`src/rtl/countdown_timer_pkg.sv`:
```
// Shared definitions for the countdown timer: FSM state encoding, BCD digit
// width and per-digit limits, plus the digit clamp helper used on preset load.
package countdown_timer_pkg;

    // Width of one BCD digit
    localparam int DIGIT_W = 4;

    // Largest legal value of a decimal digit and of a seconds-tens digit
    localparam logic [DIGIT_W-1:0] DIGIT_MAX_9 = 4'd9;
    localparam logic [DIGIT_W-1:0] DIGIT_MAX_5 = 4'd5;

    // Timer control states
    typedef enum logic [1:0] {
        ST_IDLE  = 2'd0,
        ST_RUN   = 2'd1,
        ST_PAUSE = 2'd2,
        ST_DONE  = 2'd3
    } state_e;

    // Saturate an out-of-range BCD digit to the largest legal value
    function automatic logic [DIGIT_W-1:0] clamp_digit(
        input logic [DIGIT_W-1:0] val,
        input logic [DIGIT_W-1:0] max_val
    );
        logic [DIGIT_W-1:0] res;
        if (val > max_val) begin
            res = max_val;
        end else begin
            res = val;
        end
        return res;
    endfunction

endpackage

```
`src/rtl/countdown_timer_bcd_down_digit.sv`:
```
// One BCD down-counting digit. Wraps 0 -> MAX when enabled and raises
// o_borrow in that case so the next more significant digit decrements too.
// A load has priority over the enable; loaded values above MAX are clamped.
module bcd_down_digit
    import countdown_timer_pkg::*;
#(
    parameter logic [DIGIT_W-1:0] MAX = DIGIT_MAX_9
) (
    input  logic               clk,
    input  logic               reset_n,
    input  logic               i_en,
    input  logic               i_load,
    input  logic [DIGIT_W-1:0] i_load_val,
    output logic [DIGIT_W-1:0] o_digit,
    output logic               o_borrow
);

    logic [DIGIT_W-1:0] r_digit;

    // Digit register: load, decrement with wrap, or hold
    always_ff @(posedge clk or negedge reset_n) begin
        if (!reset_n) begin
            r_digit <= {DIGIT_W{1'b0}};
        end else if (i_load) begin
            r_digit <= clamp_digit(i_load_val, MAX);
        end else if (i_en) begin
            if (r_digit == {DIGIT_W{1'b0}}) begin
                r_digit <= MAX;
            end else begin
                r_digit <= r_digit - {{(DIGIT_W-1){1'b0}}, 1'b1};
            end
        end else begin
            r_digit <= r_digit;
        end
    end

    assign o_digit  = r_digit;
    assign o_borrow = i_en & (r_digit == {DIGIT_W{1'b0}});

endmodule

```
`src/rtl/countdown_timer.sv`:
```
// MM:SS BCD countdown timer driven by a 1 Hz tick enable.
// Commands: load (highest priority) > pause > start.
// Optional feature macro: COUNTDOWN_AUTORELOAD_EN -- on expiry the preset is
// reloaded and counting continues in RUN instead of stopping in DONE.
module countdown_timer
    import countdown_timer_pkg::*;
#(
    parameter int unsigned ALARM_TICKS = 32'd8
) (
    input  logic       clk,
    input  logic       reset_n,
    input  logic       tick,
    input  logic       load,
    input  logic       start,
    input  logic       pause,
    input  logic [7:0] set_min,
    input  logic [7:0] set_sec,
    output logic [7:0] min_bcd,
    output logic [7:0] sec_bcd,
    output logic       running,
    output logic       done,
    output logic       alarm
);

    localparam logic [7:0] ALARM_TICKS_C = ALARM_TICKS[7:0];

    state_e      r_state;
    state_e      w_state_nxt;
    logic [15:0] r_preset;
    logic        r_running;
    logic        r_done;
    logic        r_alarm;
    logic [7:0]  r_alarm_cnt;

    logic        w_dec;
    logic        w_reload;
    logic        w_done_nxt;
    logic        w_set_alarm;
    logic        w_dig_load;
    logic [15:0] w_set_clamped;
    logic [15:0] w_load_val;
    logic [15:0] w_count;
    logic        w_count_zero;
    logic        w_count_one;
    logic        w_preset_zero;
    logic [7:0]  w_alarm_cnt_inc;

    logic [DIGIT_W-1:0] w_sec_o;
    logic [DIGIT_W-1:0] w_sec_t;
    logic [DIGIT_W-1:0] w_min_o;
    logic [DIGIT_W-1:0] w_min_t;
    logic               w_borrow_so;
    logic               w_borrow_st;
    logic               w_borrow_mo;
    logic               w_unused_borrow_mt;

    // Preset digits saturated to legal BCD (seconds tens limited to 5)
    assign w_set_clamped = {clamp_digit(set_min[7:4], DIGIT_MAX_9),
                            clamp_digit(set_min[3:0], DIGIT_MAX_9),
                            clamp_digit(set_sec[7:4], DIGIT_MAX_5),
                            clamp_digit(set_sec[3:0], DIGIT_MAX_9)};

    assign w_count         = {w_min_t, w_min_o, w_sec_t, w_sec_o};
    assign w_count_zero    = (w_count == 16'h0000);
    assign w_count_one     = (w_count == 16'h0001);
    assign w_preset_zero   = (r_preset == 16'h0000);
    assign w_dig_load      = load | w_reload;
    assign w_load_val      = load ? w_set_clamped : r_preset;
    assign w_alarm_cnt_inc = r_alarm_cnt + 8'd1;

    // Four chained digits; each borrow enables the next digit up. The count
    // is only decremented while nonzero, so the top borrow never fires.
    bcd_down_digit #(.MAX(DIGIT_MAX_9)) u_sec_ones (
        .clk        (clk),
        .reset_n    (reset_n),
        .i_en       (w_dec),
        .i_load     (w_dig_load),
        .i_load_val (w_load_val[3:0]),
        .o_digit    (w_sec_o),
        .o_borrow   (w_borrow_so)
    );

    bcd_down_digit #(.MAX(DIGIT_MAX_5)) u_sec_tens (
        .clk        (clk),
        .reset_n    (reset_n),
        .i_en       (w_borrow_so),
        .i_load     (w_dig_load),
        .i_load_val (w_load_val[7:4]),
        .o_digit    (w_sec_t),
        .o_borrow   (w_borrow_st)
    );

    bcd_down_digit #(.MAX(DIGIT_MAX_9)) u_min_ones (
        .clk        (clk),
        .reset_n    (reset_n),
        .i_en       (w_borrow_st),
        .i_load     (w_dig_load),
        .i_load_val (w_load_val[11:8]),
        .o_digit    (w_min_o),
        .o_borrow   (w_borrow_mo)
    );

    bcd_down_digit #(.MAX(DIGIT_MAX_9)) u_min_tens (
        .clk        (clk),
        .reset_n    (reset_n),
        .i_en       (w_borrow_mo),
        .i_load     (w_dig_load),
        .i_load_val (w_load_val[15:12]),
        .o_digit    (w_min_t),
        .o_borrow   (w_unused_borrow_mt)
    );

    // FSM state register
    always_ff @(posedge clk or negedge reset_n) begin
        if (!reset_n) begin
            r_state <= ST_IDLE;
        end else begin
            r_state <= w_state_nxt;
        end
    end

    // FSM next state, decrement/reload strobes and expiry events
    always_comb begin
        w_state_nxt = r_state;
        w_dec       = 1'b0;
        w_reload    = 1'b0;
        w_done_nxt  = 1'b0;
        w_set_alarm = 1'b0;
        if (load) begin
            w_state_nxt = ST_IDLE;
        end else begin
            case (r_state)
                ST_IDLE, ST_PAUSE: begin
                    if (pause) begin
                        w_state_nxt = r_state;
                    end else if (start) begin
                        if (w_count_zero) begin
                            // Starting an empty timer counts as immediate expiry
                            w_state_nxt = ST_DONE;
                            w_done_nxt  = 1'b1;
                            w_set_alarm = 1'b1;
                        end else begin
                            w_state_nxt = ST_RUN;
                        end
                    end else begin
                        w_state_nxt = r_state;
                    end
                end
                ST_RUN: begin
                    if (pause) begin
                        w_state_nxt = ST_PAUSE;
                    end else if (tick && !w_count_zero) begin
                        w_dec = 1'b1;
                        if (w_count_one) begin
                            w_done_nxt  = 1'b1;
                            w_set_alarm = 1'b1;
`ifdef COUNTDOWN_AUTORELOAD_EN
                            if (!w_preset_zero) begin
                                w_dec       = 1'b0;
                                w_reload    = 1'b1;
                                w_state_nxt = ST_RUN;
                            end else begin
                                w_state_nxt = ST_DONE;
                            end
`else
                            w_state_nxt = ST_DONE;
`endif
                        end else begin
                            w_state_nxt = ST_RUN;
                        end
                    end else if (w_count_zero) begin
                        // Unreachable in normal operation; park safely
                        w_state_nxt = ST_DONE;
                    end else begin
                        w_state_nxt = ST_RUN;
                    end
                end
                ST_DONE: begin
                    w_state_nxt = ST_DONE;
                end
                default: begin
                    w_state_nxt = ST_IDLE;
                end
            endcase
        end
    end

    // Preset capture, kept for autoreload
    always_ff @(posedge clk or negedge reset_n) begin
        if (!reset_n) begin
            r_preset <= 16'h0000;
        end else if (load) begin
            r_preset <= w_set_clamped;
        end else begin
            r_preset <= r_preset;
        end
    end

    // Registered status outputs: running level and single-cycle done pulse
    always_ff @(posedge clk or negedge reset_n) begin
        if (!reset_n) begin
            r_running <= 1'b0;
            r_done    <= 1'b0;
        end else begin
            r_running <= (w_state_nxt == ST_RUN);
            r_done    <= w_done_nxt;
        end
    end

    // Alarm level: set on expiry, cleared after ALARM_TICKS further ticks or load
    always_ff @(posedge clk or negedge reset_n) begin
        if (!reset_n) begin
            r_alarm     <= 1'b0;
            r_alarm_cnt <= 8'd0;
        end else if (load) begin
            r_alarm     <= 1'b0;
            r_alarm_cnt <= 8'd0;
        end else if (w_set_alarm) begin
            r_alarm     <= 1'b1;
            r_alarm_cnt <= 8'd0;
        end else if (r_alarm && tick) begin
            if (w_alarm_cnt_inc == ALARM_TICKS_C) begin
                r_alarm     <= 1'b0;
                r_alarm_cnt <= 8'd0;
            end else begin
                r_alarm     <= 1'b1;
                r_alarm_cnt <= w_alarm_cnt_inc;
            end
        end else begin
            r_alarm     <= r_alarm;
            r_alarm_cnt <= r_alarm_cnt;
        end
    end

    assign min_bcd = {w_min_t, w_min_o};
    assign sec_bcd = {w_sec_t, w_sec_o};
    assign running = r_running;
    assign done    = r_done;
    assign alarm   = r_alarm;

endmodule

```
`config.mk`:
```
export PLATFORM = ihp-sg13g2
export DESIGN_NAME = countdown_timer
export DESIGN_NICKNAME = d
export VERILOG_FILES = /design/src/rtl/countdown_timer_pkg.sv /design/src/rtl/countdown_timer_bcd_down_digit.sv /design/src/rtl/countdown_timer.sv
export SDC_FILE = /design/constraint.sdc
export NUM_CORES = 1
export LEC_CHECK = 0
export ABC_AREA = 1
export BUFFER_PORTS_ARGS = -buffer_cell sg13g2_buf_4
export CAP_MARGIN = 20
export CORE_UTILIZATION = 23
export DETAILED_ROUTE_END_ITERATION = 10
export SYNTH_ARGS = -nofsm -noshare
export SYNTH_HDL_FRONTEND = slang
export SYNTH_HIERARCHICAL = 1
export SYNTH_SLANG_ARGS = --single-unit
```
`constraint.sdc`:
```
create_clock -name clk -period 2.1 [get_ports clk]
set_input_delay 0.42 -clock clk [delete_from_list [all_inputs] [get_ports clk]]
set_output_delay 0.42 -clock clk [all_outputs]
set_load 0.05 [all_outputs]
```
======== Word level (Yosys, flattened, before mapping) ========
Index checks and enable logic that the tools add are counted.
cells by class
  $add $sub $neg .......................... 5
  order comparisons ....................... 8
  equal/unequal tests ..................... 6
  mux-type cells .......................... 49
  bitwise logic cells ..................... 3
  reduce and logical (&&, ||, !) cells .... 15
operators with widths
  kind                   count
  $mux W4                20
  $mux W8                4
  $gt A4 B4 Y1 const B   6
  $eq A16 B1 Y1 const B  1
  $logic_not A16 Y1      1
  $logic_not A4 Y1       4
  $mux W16               1
  $sub A4 B1 Y4 const B  4
  $mux W1                15
  $mux W2                7
  $add A8 B1 Y8 const B  1
  $eq A8 B4 Y1 const B   1
  $gt A4 B3 Y1 const B   2
  $reduce_bool A2 Y1     4
  $pmux W2 S3            1
  $eq A2 B1 Y1 const B   2
  $eq A2 B2 Y1 const B   2
  $and A1 B1 Y1          3
  $reduce_bool A3 Y1     1
  $logic_and A1 B1 Y1    2
  $logic_not A2 Y1       1
  $pmux W1 S2            1
  $reduce_or A2 Y1       1
  $logic_not A1 Y1       1
word-level totals
  bits in registers ....................... 45
  bits of input ports ..................... 22
  output and inout bits ................... 19
  logic and storage cells ................. 96

======== Depth between registers and ports, before layout ========
Gate-level depths: netlist (run 1).
  depth in word-level cells ............... 12
  gate-level depth with buffers ........... 16
  gate-level depth less buffers ........... 16

======== Hierarchy ========
The synthesis (run 1) kept the hierarchy.
by module, submodules not included
  module                            instances  cells an instance  area an instance (um^2)  seq. area each (um^2)
  countdown_timer                   1          169                2719.6                   1420.7
  bcd_down_digit at u_min_ones ...  3          37                 491.7                    196.0
  bcd_down_digit at u_sec_tens      1          37                 484.4                    196.0

======== Worst setup path before layout (run 1) ========
No wires, ideal clock.
  path type ............................... flip-flop to flip-flop
  start point ............................. register u_min_tens.r_digit[0], in the netlist u_min_tens/o_digit[0]
  end point ............................... register u_min_tens.r_digit[3], in the netlist u_min_tens/o_digit[3]
  library setup time ...................... 120 ps
  arrival ................................. 1600 ps
  data required time ...................... 1980 ps
  path slack .............................. 381 ps
  cell stages (with the launch flop) ...... 16
  path buffers ............................ 0
  clock period less this slack ............ 1719 ps
  cells stage by stage .................... dfrbpq_1 > nor2_1 > and2_1 > nand3_1 > and3_1 > inv_1 > nor2_1 > inv_1 > nor3_1 > inv_1 > nor2_1 > nor2_2 > inv_2 > nand3_1 > nand3_1 > nand2_1
between the ends
  cells in the longest elaborated chain, start to end .. 11
  elaborated cells on any way between the ends .. 16
  those cells by class .................... add/sub: 1; mux: 7; bitwise: 3; reduce/logical: 5
ends and longest elaborated chain
  item                          RTL line                              RTL
  start: declaration            countdown_timer_bcd_down_digit.sv:18  logic [DIGIT_W-1:0] r_digit;
  start signal: assignment      countdown_timer_bcd_down_digit.sv:23  r_digit <= {DIGIT_W{1'b0}};
  start signal: assignment      countdown_timer_bcd_down_digit.sv:25  r_digit <= clamp_digit(i_load_val, MAX);
  start signal: assignment      countdown_timer_bcd_down_digit.sv:30  r_digit <= r_digit - {{(DIGIT_W-1){1'b0}}, 1'b1};
  $logic_not A16 Y1             countdown_timer.sv:64                 assign w_count_zero = (w_count == 16'h0000);
  $logic_not A1 Y1              countdown_timer.sv:152                end else if (tick && !w_count_zero) begin
  $logic_and A1 B1 Y1           countdown_timer.sv:152
  $mux W1                       countdown_timer.sv:152
  $mux W1                       countdown_timer.sv:150                if (pause) begin
  $mux W1                       countdown_timer.sv:132                case (r_state)
  $mux W1                       countdown_timer.sv:129                if (load) begin
  named net w_dec               countdown_timer.sv:35                 logic w_dec;
  $and A1 B1 Y1                 countdown_timer_bcd_down_digit.sv:38  assign o_borrow = i_en & (r_digit == {DIGIT_W{1'b0}});
  named net w_borrow_so         countdown_timer.sv:52                 logic w_borrow_so;
  $and A1 B1 Y1                 countdown_timer_bcd_down_digit.sv:38
  named net w_borrow_st         countdown_timer.sv:53                 logic w_borrow_st;
  $and A1 B1 Y1                 countdown_timer_bcd_down_digit.sv:38
  named net w_borrow_mo         countdown_timer.sv:54                 logic w_borrow_mo;
  $reduce_bool A2 Y1 (no line)  -
The timed path passes the listed nets, and every way through them passes these cells. The select of a mux whose other input is x is not followed.
A chain may end at the register's enable or synchronous reset.

======== Worst setup path after layout (run 1) ========
  start point ............................. input load
  end point ............................... register u_min_tens.r_digit[3], in the netlist u_min_tens/o_digit[3]
between the ends
  cells in the longest elaborated chain, start to end .. 5
  elaborated cells on any way between the ends .. 9
  those cells by class .................... order compare: 1; mux: 4; bitwise: 3; reduce/logical: 1
ends and longest elaborated chain
  item                          RTL line                              RTL
  start: declaration            countdown_timer.sv:13                 input logic load,
  $mux W1                       countdown_timer.sv:129
  named net w_dec               countdown_timer.sv:35
  $and A1 B1 Y1                 countdown_timer_bcd_down_digit.sv:38
  named net w_borrow_so         countdown_timer.sv:52
  $and A1 B1 Y1                 countdown_timer_bcd_down_digit.sv:38
  named net w_borrow_st         countdown_timer.sv:53
  $and A1 B1 Y1                 countdown_timer_bcd_down_digit.sv:38
  named net w_borrow_mo         countdown_timer.sv:54
  $reduce_bool A2 Y1 (no line)  -
  end signal: assignment        countdown_timer_bcd_down_digit.sv:25
  end signal: assignment        countdown_timer_bcd_down_digit.sv:30
  end signal: assignment        countdown_timer_bcd_down_digit.sv:33  r_digit <= r_digit;
The timed path passes the listed nets, and every way through them passes these cells.

==> results of run 1 <==
## worst register-to-register path, stage delays in order, from the launching register on
cell and delay (ns):
dfrbpq_1 0.25, nor2_1 0.07, and2_1 0.12, nand3_1 0.10
and3_1 0.17, inv_1 0.04, nor2_1 0.13, inv_1 0.09
nor3_1 0.20, inv_1 0.07, nor2_1 0.11, nor2_2 0.08
inv_2 0.05, nand3_1 0.07, nand3_1 0.05, nand2_1 0.05
## cell type report
type | instances | area (um2)
clock buffers | 9 | 212
repair buffers | 53 | 675
clock inverters | 3 | 16.3
multi-input cells | 219 | 2140
fillers | 1350 | 14300
flip-flops and latches | 45 | 2200
inverters | 47 | 276
## where the power goes
group	internal (mW)	total, mW	switching [mW]
Combinational	0.145	0.358	0.214
Sequential	1.24	1.28	0.0492
Clock	0.319	0.534	0.214
Total	1.70	2.18	0.477
## how the worst max path moves through the flow
| stage | endpoint | slack, ns |
|---|---|---|
| floorplan | u_min_tens/o_digit[3] | 0.40 |
| global placement | u_min_tens/o_digit[3] | 0.21 |
| CTS | u_min_tens/o_digit[3] | 0.34 |
| detailed placement | u_min_tens/o_digit[3] | 0.16 |
| finish | u_min_tens/o_digit[3] | 0.34 |
| global route | u_min_tens/o_digit[3] | 0.11 |
## flip-flops by register name, summed over array words and instances (netlist names)
name and cells:
r_preset 16, done 1, alarm 1, u_sec_tens/o_digit 4, u_sec_ones/o_digit 4, running 1
u_min_tens/o_digit 4, r_alarm_cnt 8, r_state 2, u_min_ones/o_digit 4
## routing by layer
| metal | GRT usage, % | share of wire [%] |
|---|---|---|
| Metal2 | 9.98 | 54 |
| Metal3 | 6.37 | 44 |
| Metal4 | 0 | 1.5 |
| Metal5 | 0 | 0 |
## metrics by stage
step           setup slack, ns  utilization, %
4_1_cts                  0.338            27.8
6_report                 0.341            27.8
5_1_grt                  0.112            27.8
3_5_place_dp             0.158            26.7
3_3_place_gp             0.207            26.7
2_1_floorplan            0.405               -
## layout by cell type (no fill, tap or decap), types with 9 or more instances in the layout
master,instances
a21oi_1,18
buf_1,13
buf_4,40
buf_8,9
dfrbpq_1,45
inv_1,41
nand2_1,26
nand2_2,14
nand3_1,22
nor2_1,27
nor2_2,24
nor2b_2,9
o21ai_1,22
xnor2_1,10
==> results by group, run 1 <==
Layout
  • Nets@finish: 397
  • Post-route cell area: 5520 um2
  • Ant. Diodes: 0
  • Finished Layout Cells: 376
  • Share of cells above drive strength 1: 28.5%
  • Syn-to-layout area delta: 18.4%

Global routing
  • Vias in the first global route: 2250
  • Total congestion overflow: 0
  • Largest net degree at the start of global routing: 9
  • First-pass GRT wire length: 14100 um
  • Total track usage: 3.99%
  • Initial antenna violation count: 0

Detailed routing
  • Pre-Repair DR Iteration Count: 4
  • Routed Metal2 length: 4720 um
  • Routed WL: 8700 um
  • First-iteration detailed-routing DRC count: 90
  • WL Metal4: 129 um
  • Routed len/inst: 23.1 um
  • Residual DRC count: 0
  • Via density per instance: 5.75
  • DRT antenna net count: 0
  • DR WL Metal3: 3850 um
  • Vias post-DR: 2163

STA
  • Final Hold Viols: 0
  • Fin Setup TNS: 0 ns
  • Fin crit period: 1.76 ns
  • Post-Route Skew: 0.00205 ns
  • Max-fanout violation count: 0
  • Fin crit share: 83.8%
  • Final Setup Violations: 0
  • Worst slew margin: 90.5%
  • FMAX: 568 MHz
  • RSZ-0062 raised after global routing: false
  • Pins Over Slew Limit: 0
  • Slew @ Worst Pin: 0.238 ns
  • Hold slack: 0.298 ns

Hold path
  • Hold path depth: 1
  • Hold Crit Class: reg -> reg
  • Hold EP: r_preset[7]
  • HP Start: r_preset[7]

Setup path
  • Critical path fanouts, max: 7
  • Reg2reg setup slack: 0.34 ns
  • Worst setup path category: in -> reg
  • Critical path buffers and inverters: 6
  • Crit-path leading delay family: simple AND/OR/NAND/NOR gates
  • RR Endpoint: u_min_tens/o_digit[3]
  • Critical path's most frequent cell: inv_1
  • CP peak stage delay: 0.20 ns
  • Worst setup EP type: register
  • Origin of the worst setup path: load
  • Cell Chain, Critical Path: buf_4 > inv_2 > nand2_1 > nor2_2 > and3_1 > inv_1 > nor2_1 > inv_1 > nor3_1 > inv_1 > nor2_1 > nor2_2 > inv_2 > nand3_1 > nand3_1 > nand2_1
  • FF-to-FF Start: u_min_tens/o_digit[0]
  • Worst EP arrival: 1.82 ns
  • Worst path depth: 16
  • Worst Setup Start Kind: input port
  • Critical Path RT: 2.16 ns
  • CP max-delay cell: nor3_1
  • FF-to-FF path depth: 15

Clock network
  • CTS Buffer Depth: 2
  • Worst-Skew Late Latency: 0.17 ns
  • H-tree levels: 3
  • Hold Buf Count CTS: 0
  • CTS buffer count: 9
  • Postcts setup bufs: 0
  • Post-CTS Resized: 0
  • CTS tree: done
  • Root Driver: buf_8
  • Clock Sinks: 45
  • Clock Pin Slew Worst Setup and Hold Paths: 0.03 ns

Floorplanning
  • Core footprint: 19900 um2
  • Tapcell Cnt: 0
  • Die height: 177 um
  • Total Die Area: 31500 um2
  • Initial Util: 23.5%
  • Num ports: 41
  • Row Count: 37
  • Die W: 177 um

Place
  • Placed Cells: 364
  • DP Area: 5300 um2
  • GP Congestion: 0.488
  • # port buffers: 40
  • Detailed Place HPWL: 7120 um

Power
  • Pwr Total: 2.18 mW
  • Pwr Density: 394 nW/um2
  • Peak VDD IR: 3230 uV
  • Leak: 925 nW

Status
  • Status: complete, no violations

Yosys
  • Synthesized area: 4670 um2
  • Avg Inst Size Synth: 14.8 um2
  • Yosys warnings: 7
  • Synth Net Count: 337
  • Synth Instances: 315

Job
  • Max cap viols: 0
No activity file was read; power rests on OpenSTA's default activity.
==> run 2: changes to the inputs <==
--- a/config.mk
+++ b/config.mk
@@ -5,7 +5,7 @@
 export SDC_FILE = /design/constraint.sdc
 export NUM_CORES = 1
 export LEC_CHECK = 0
-export ABC_AREA = 1
+export ABC_AREA = 0
 export BUFFER_PORTS_ARGS = -buffer_cell sg13g2_buf_4
 export CAP_MARGIN = 20
 export CORE_UTILIZATION = 23
==> constraint.sdc (replaced) <==
create_clock -name clk -period 1.66 [get_ports clk]
set_input_delay 0.332 -clock clk [delete_from_list [all_inputs] [get_ports clk]]
set_output_delay 0.332 -clock clk [all_outputs]
set_load 0.05 [all_outputs]
==> run 2 against run 1 <==
Net effect: synthesized area is 10% lower; via count is 7.5% lower; power is 8.5% higher; register-to-register slack worse by 0.31 ns; final cell count is 7.4% lower; largest power group unchanged; global-route usage is 0.14 points higher; synthesized cell count is 23% lower; highest routed layer unchanged; count of clock-buffer cells in the layout is 3 higher; worst setup slack worse by 0.31 ns; sequential share of layout area is 1.8 points higher; largest cell class unchanged; core utilization is 2.3 points higher; critical endpoint unchanged.
==> results by group, run 2 <==
Floorplanning
  • Tapcell Cnt: 0 (unchanged)
  • Core footprint: 17800 um2 (-11%)
  • Initial Util: 23.5% (+0.026 points)
  • Die W: 170 um (-4.3%)
  • Num ports: 41 (unchanged)
  • Die height: 170 um (-4.3%)
  • Total Die Area: 28800 um2 (-8.4%)
  • Row Count: 35 (-5.4%)

Detailed routing
  • Via density per instance: 5.75 (about the same)
  • Vias post-DR: 2001 (-7.5%)
  • Pre-Repair DR Iteration Count: 4 (unchanged)
  • First-iteration detailed-routing DRC count: 73 (-19%)
  • WL Metal4: 52 um (-60%)
  • Routed len/inst: 24.1 um (+4.4%)
  • Routed Metal2 length: 4810 um (+1.9%)
  • Residual DRC count: 0 (unchanged)
  • DRT antenna net count: 0 (unchanged)
  • Routed WL: 8400 um (-3.4%)
  • DR WL Metal3: 3540 um (-8.0%)

Yosys
  • Synth Net Count: 266 (-21%)
  • Avg Inst Size Synth: 17.1 um2 (+16%)
  • Synth Instances: 244 (-23%)
  • Yosys warnings: 7 (unchanged)
  • Synthesized area: 4180 um2 (-10%)

STA
  • Slew @ Worst Pin: 0.226 ns (-0.0122 ns)
  • Fin crit period: 1.63 ns
  • Pins Over Slew Limit: 0 (unchanged)
  • Worst slew margin: 91.0% (+0.49 points)
  • Final Setup Violations: 0 (unchanged)
  • FMAX: 615 MHz
  • Max-fanout violation count: 0 (unchanged)
  • Final Hold Viols: 0 (unchanged)
  • RSZ-0062 raised after global routing: true
  • Post-Route Skew: 0.00826 ns (+0.00621 ns)
  • Fin crit share: 98.0%

Place
  • Detailed Place HPWL: 6760 um (-5.1%)
  • # port buffers: 40 (unchanged)
  • GP Congestion: 0.498 (+1.9%)
  • DP Area: 5170 um2 (-2.5%)
  • Placed Cells: 331 (-9.1%)

Hold path
  • Hold Crit Class: reg -> reg

Clock network
  • Clock Pin Slew Worst Setup and Hold Paths: 0.05 ns (+0.02 ns)
  • CTS Buffer Depth: 2 (unchanged)
  • Root Driver: buf_4
  • Worst-Skew Late Latency: 0.23 ns (+0.06 ns)
  • H-tree levels: 3 (unchanged)
  • Clock Sinks: 45 (unchanged)
  • Hold Buf Count CTS: 0 (unchanged)
  • CTS buffer count: 9 (unchanged)
  • CTS tree: done

Setup path
  • CP max-delay cell: dfrbpq_2
  • CP peak stage delay: 0.20 ns (about the same)
  • Critical Path RT: 1.78 ns (-0.38 ns)
  • Worst EP arrival: 1.74 ns (-0.08 ns)
  • Crit-path leading delay family: simple AND/OR/NAND/NOR gates
  • Critical path's most frequent cell: nand2b_2
  • Worst Setup Start Kind: register
  • Cell Chain, Critical Path: nor4_2 > nand4_1 > nand2b_1 > and4_1 > nand2b_2 > nor3_2 > nand2b_2 > nor4_2 > nand2b_2 > nor3_2 > nand2b_2 > or4_1 > nand3_1
  • Worst setup path category: reg -> reg
  • Worst setup EP type: register
  • Critical path fanouts, max: 6 (-1)
  • Critical path buffers and inverters: 0 (-6)

Layout
  • Ant. Diodes: 0 (unchanged)
  • Nets@finish: 366 (-7.8%)
  • Most common cell after layout, fill and taps aside: buf_1
  • Most frequent cells in the layout: buf_1 (53), buf_4 (49), dfrbpq_1 (30)
  • Finished Layout Cells: 348 (-7.4%)
  • Syn-to-layout area delta: 28.0%
  • Most flops, register: r_preset
  • Largest regs: r_preset: 16 flops, r_alarm_cnt: 8 flops
  • Max reg flops: 16 (unchanged)
  • Filler Cells Inserted: 1217 (-9.9%)
  • Share of cells above drive strength 1: 22.4% (-6.0 points)
  • Post-route cell area: 5350 um2 (-3.2%)

Power
  • Leak: 798 nW (-14%)
  • Pwr Density: 441 nW/um2 (+12%)
  • Peak VDD IR: 5120 uV (+58%)

Status
  • Status: complete, no violations

Job
  • Max cap viols: 0 (unchanged)

Global routing
  • Initial antenna violation count: 0 (unchanged)
  • First-pass GRT wire length: 13300 um (-5.8%)
  • Total congestion overflow: 0 (unchanged)
  • Largest net degree at the start of global routing: 9 (unchanged)
  • Total track usage: 4.14% (+0.14 points)
  • Vias in the first global route: 2069 (-8.0%)
-- run 2: power breakdown --
part / switching (mW) / total (mW) / internal, mW
logic: 0.197 / 0.339 / 0.142
clock network: 0.247 / 0.472 / 0.225
registers: 0.0203 / 1.55 / 1.53
total: 0.464 / 2.36 / 1.90
-- run 2: timing repair --
item | in CTS | in global routing
gates resized for setup | 0 | 0
setup endpoints to repair | 1 | 7
setup buffers | 0 | 3
pin swaps | 1 | 7
-- run 2: layout make-up --
cell class	count	area (um2)	share of cell area (%)
multi-input combinational	178	1890	35.3
sequential	45	2230	41.7
timing repair buffer	92	962	18.0
inverter	18	98.0	1.83
clock inverter	3	16.3	0.305
clock buffer	12	152	2.85
-- run 2: final timing paths --
path                                       start                    end  cells past startpoint  slack [ns]
min reg2reg                          r_preset[7]            r_preset[7]                      1        0.29
min in group asynchronous                reset_n  u_min_ones/o_digit[1]                      1        0.31
max in group asynchronous                reset_n  u_sec_ones/o_digit[0]                      3        0.92
max reg2reg                u_min_ones/o_digit[0]  u_min_tens/o_digit[3]                     13        0.03
max                        u_min_ones/o_digit[0]  u_min_tens/o_digit[3]                     13        0.03
min                                  r_preset[7]            r_preset[7]                      1        0.29
-- run 2: routing by layer --
layer   up-vias  track usage, %  share of wire, %
Metal5        -               0                 0
Metal4        0               0              0.62
Metal3       15            6.41                42
Metal2      871            10.6                57
Metal1     1115               -                 -
-- run 2: stage by stage --
stage | setup WS, ns | hold WS (ns) | TNS [ns] | utilization (%) | power (mW)
6_report | 0.0333 | 0.291 | 0 | 30.1 | 2.36
5_1_grt | -0.0990 | 0.289 | -0.310 | 30.1 | 2.45
4_1_cts | 0.0242 | 0.291 | 0 | 30.0 | 2.38
3_5_place_dp | -0.134 | 0.284 | -0.493 | 29.1 | 1.91
3_3_place_gp | -0.0984 | 0.276 | -0.312 | 29.1 | 1.90
2_1_floorplan | -0.186 | 0.267 | -0.574 | - | 1.75
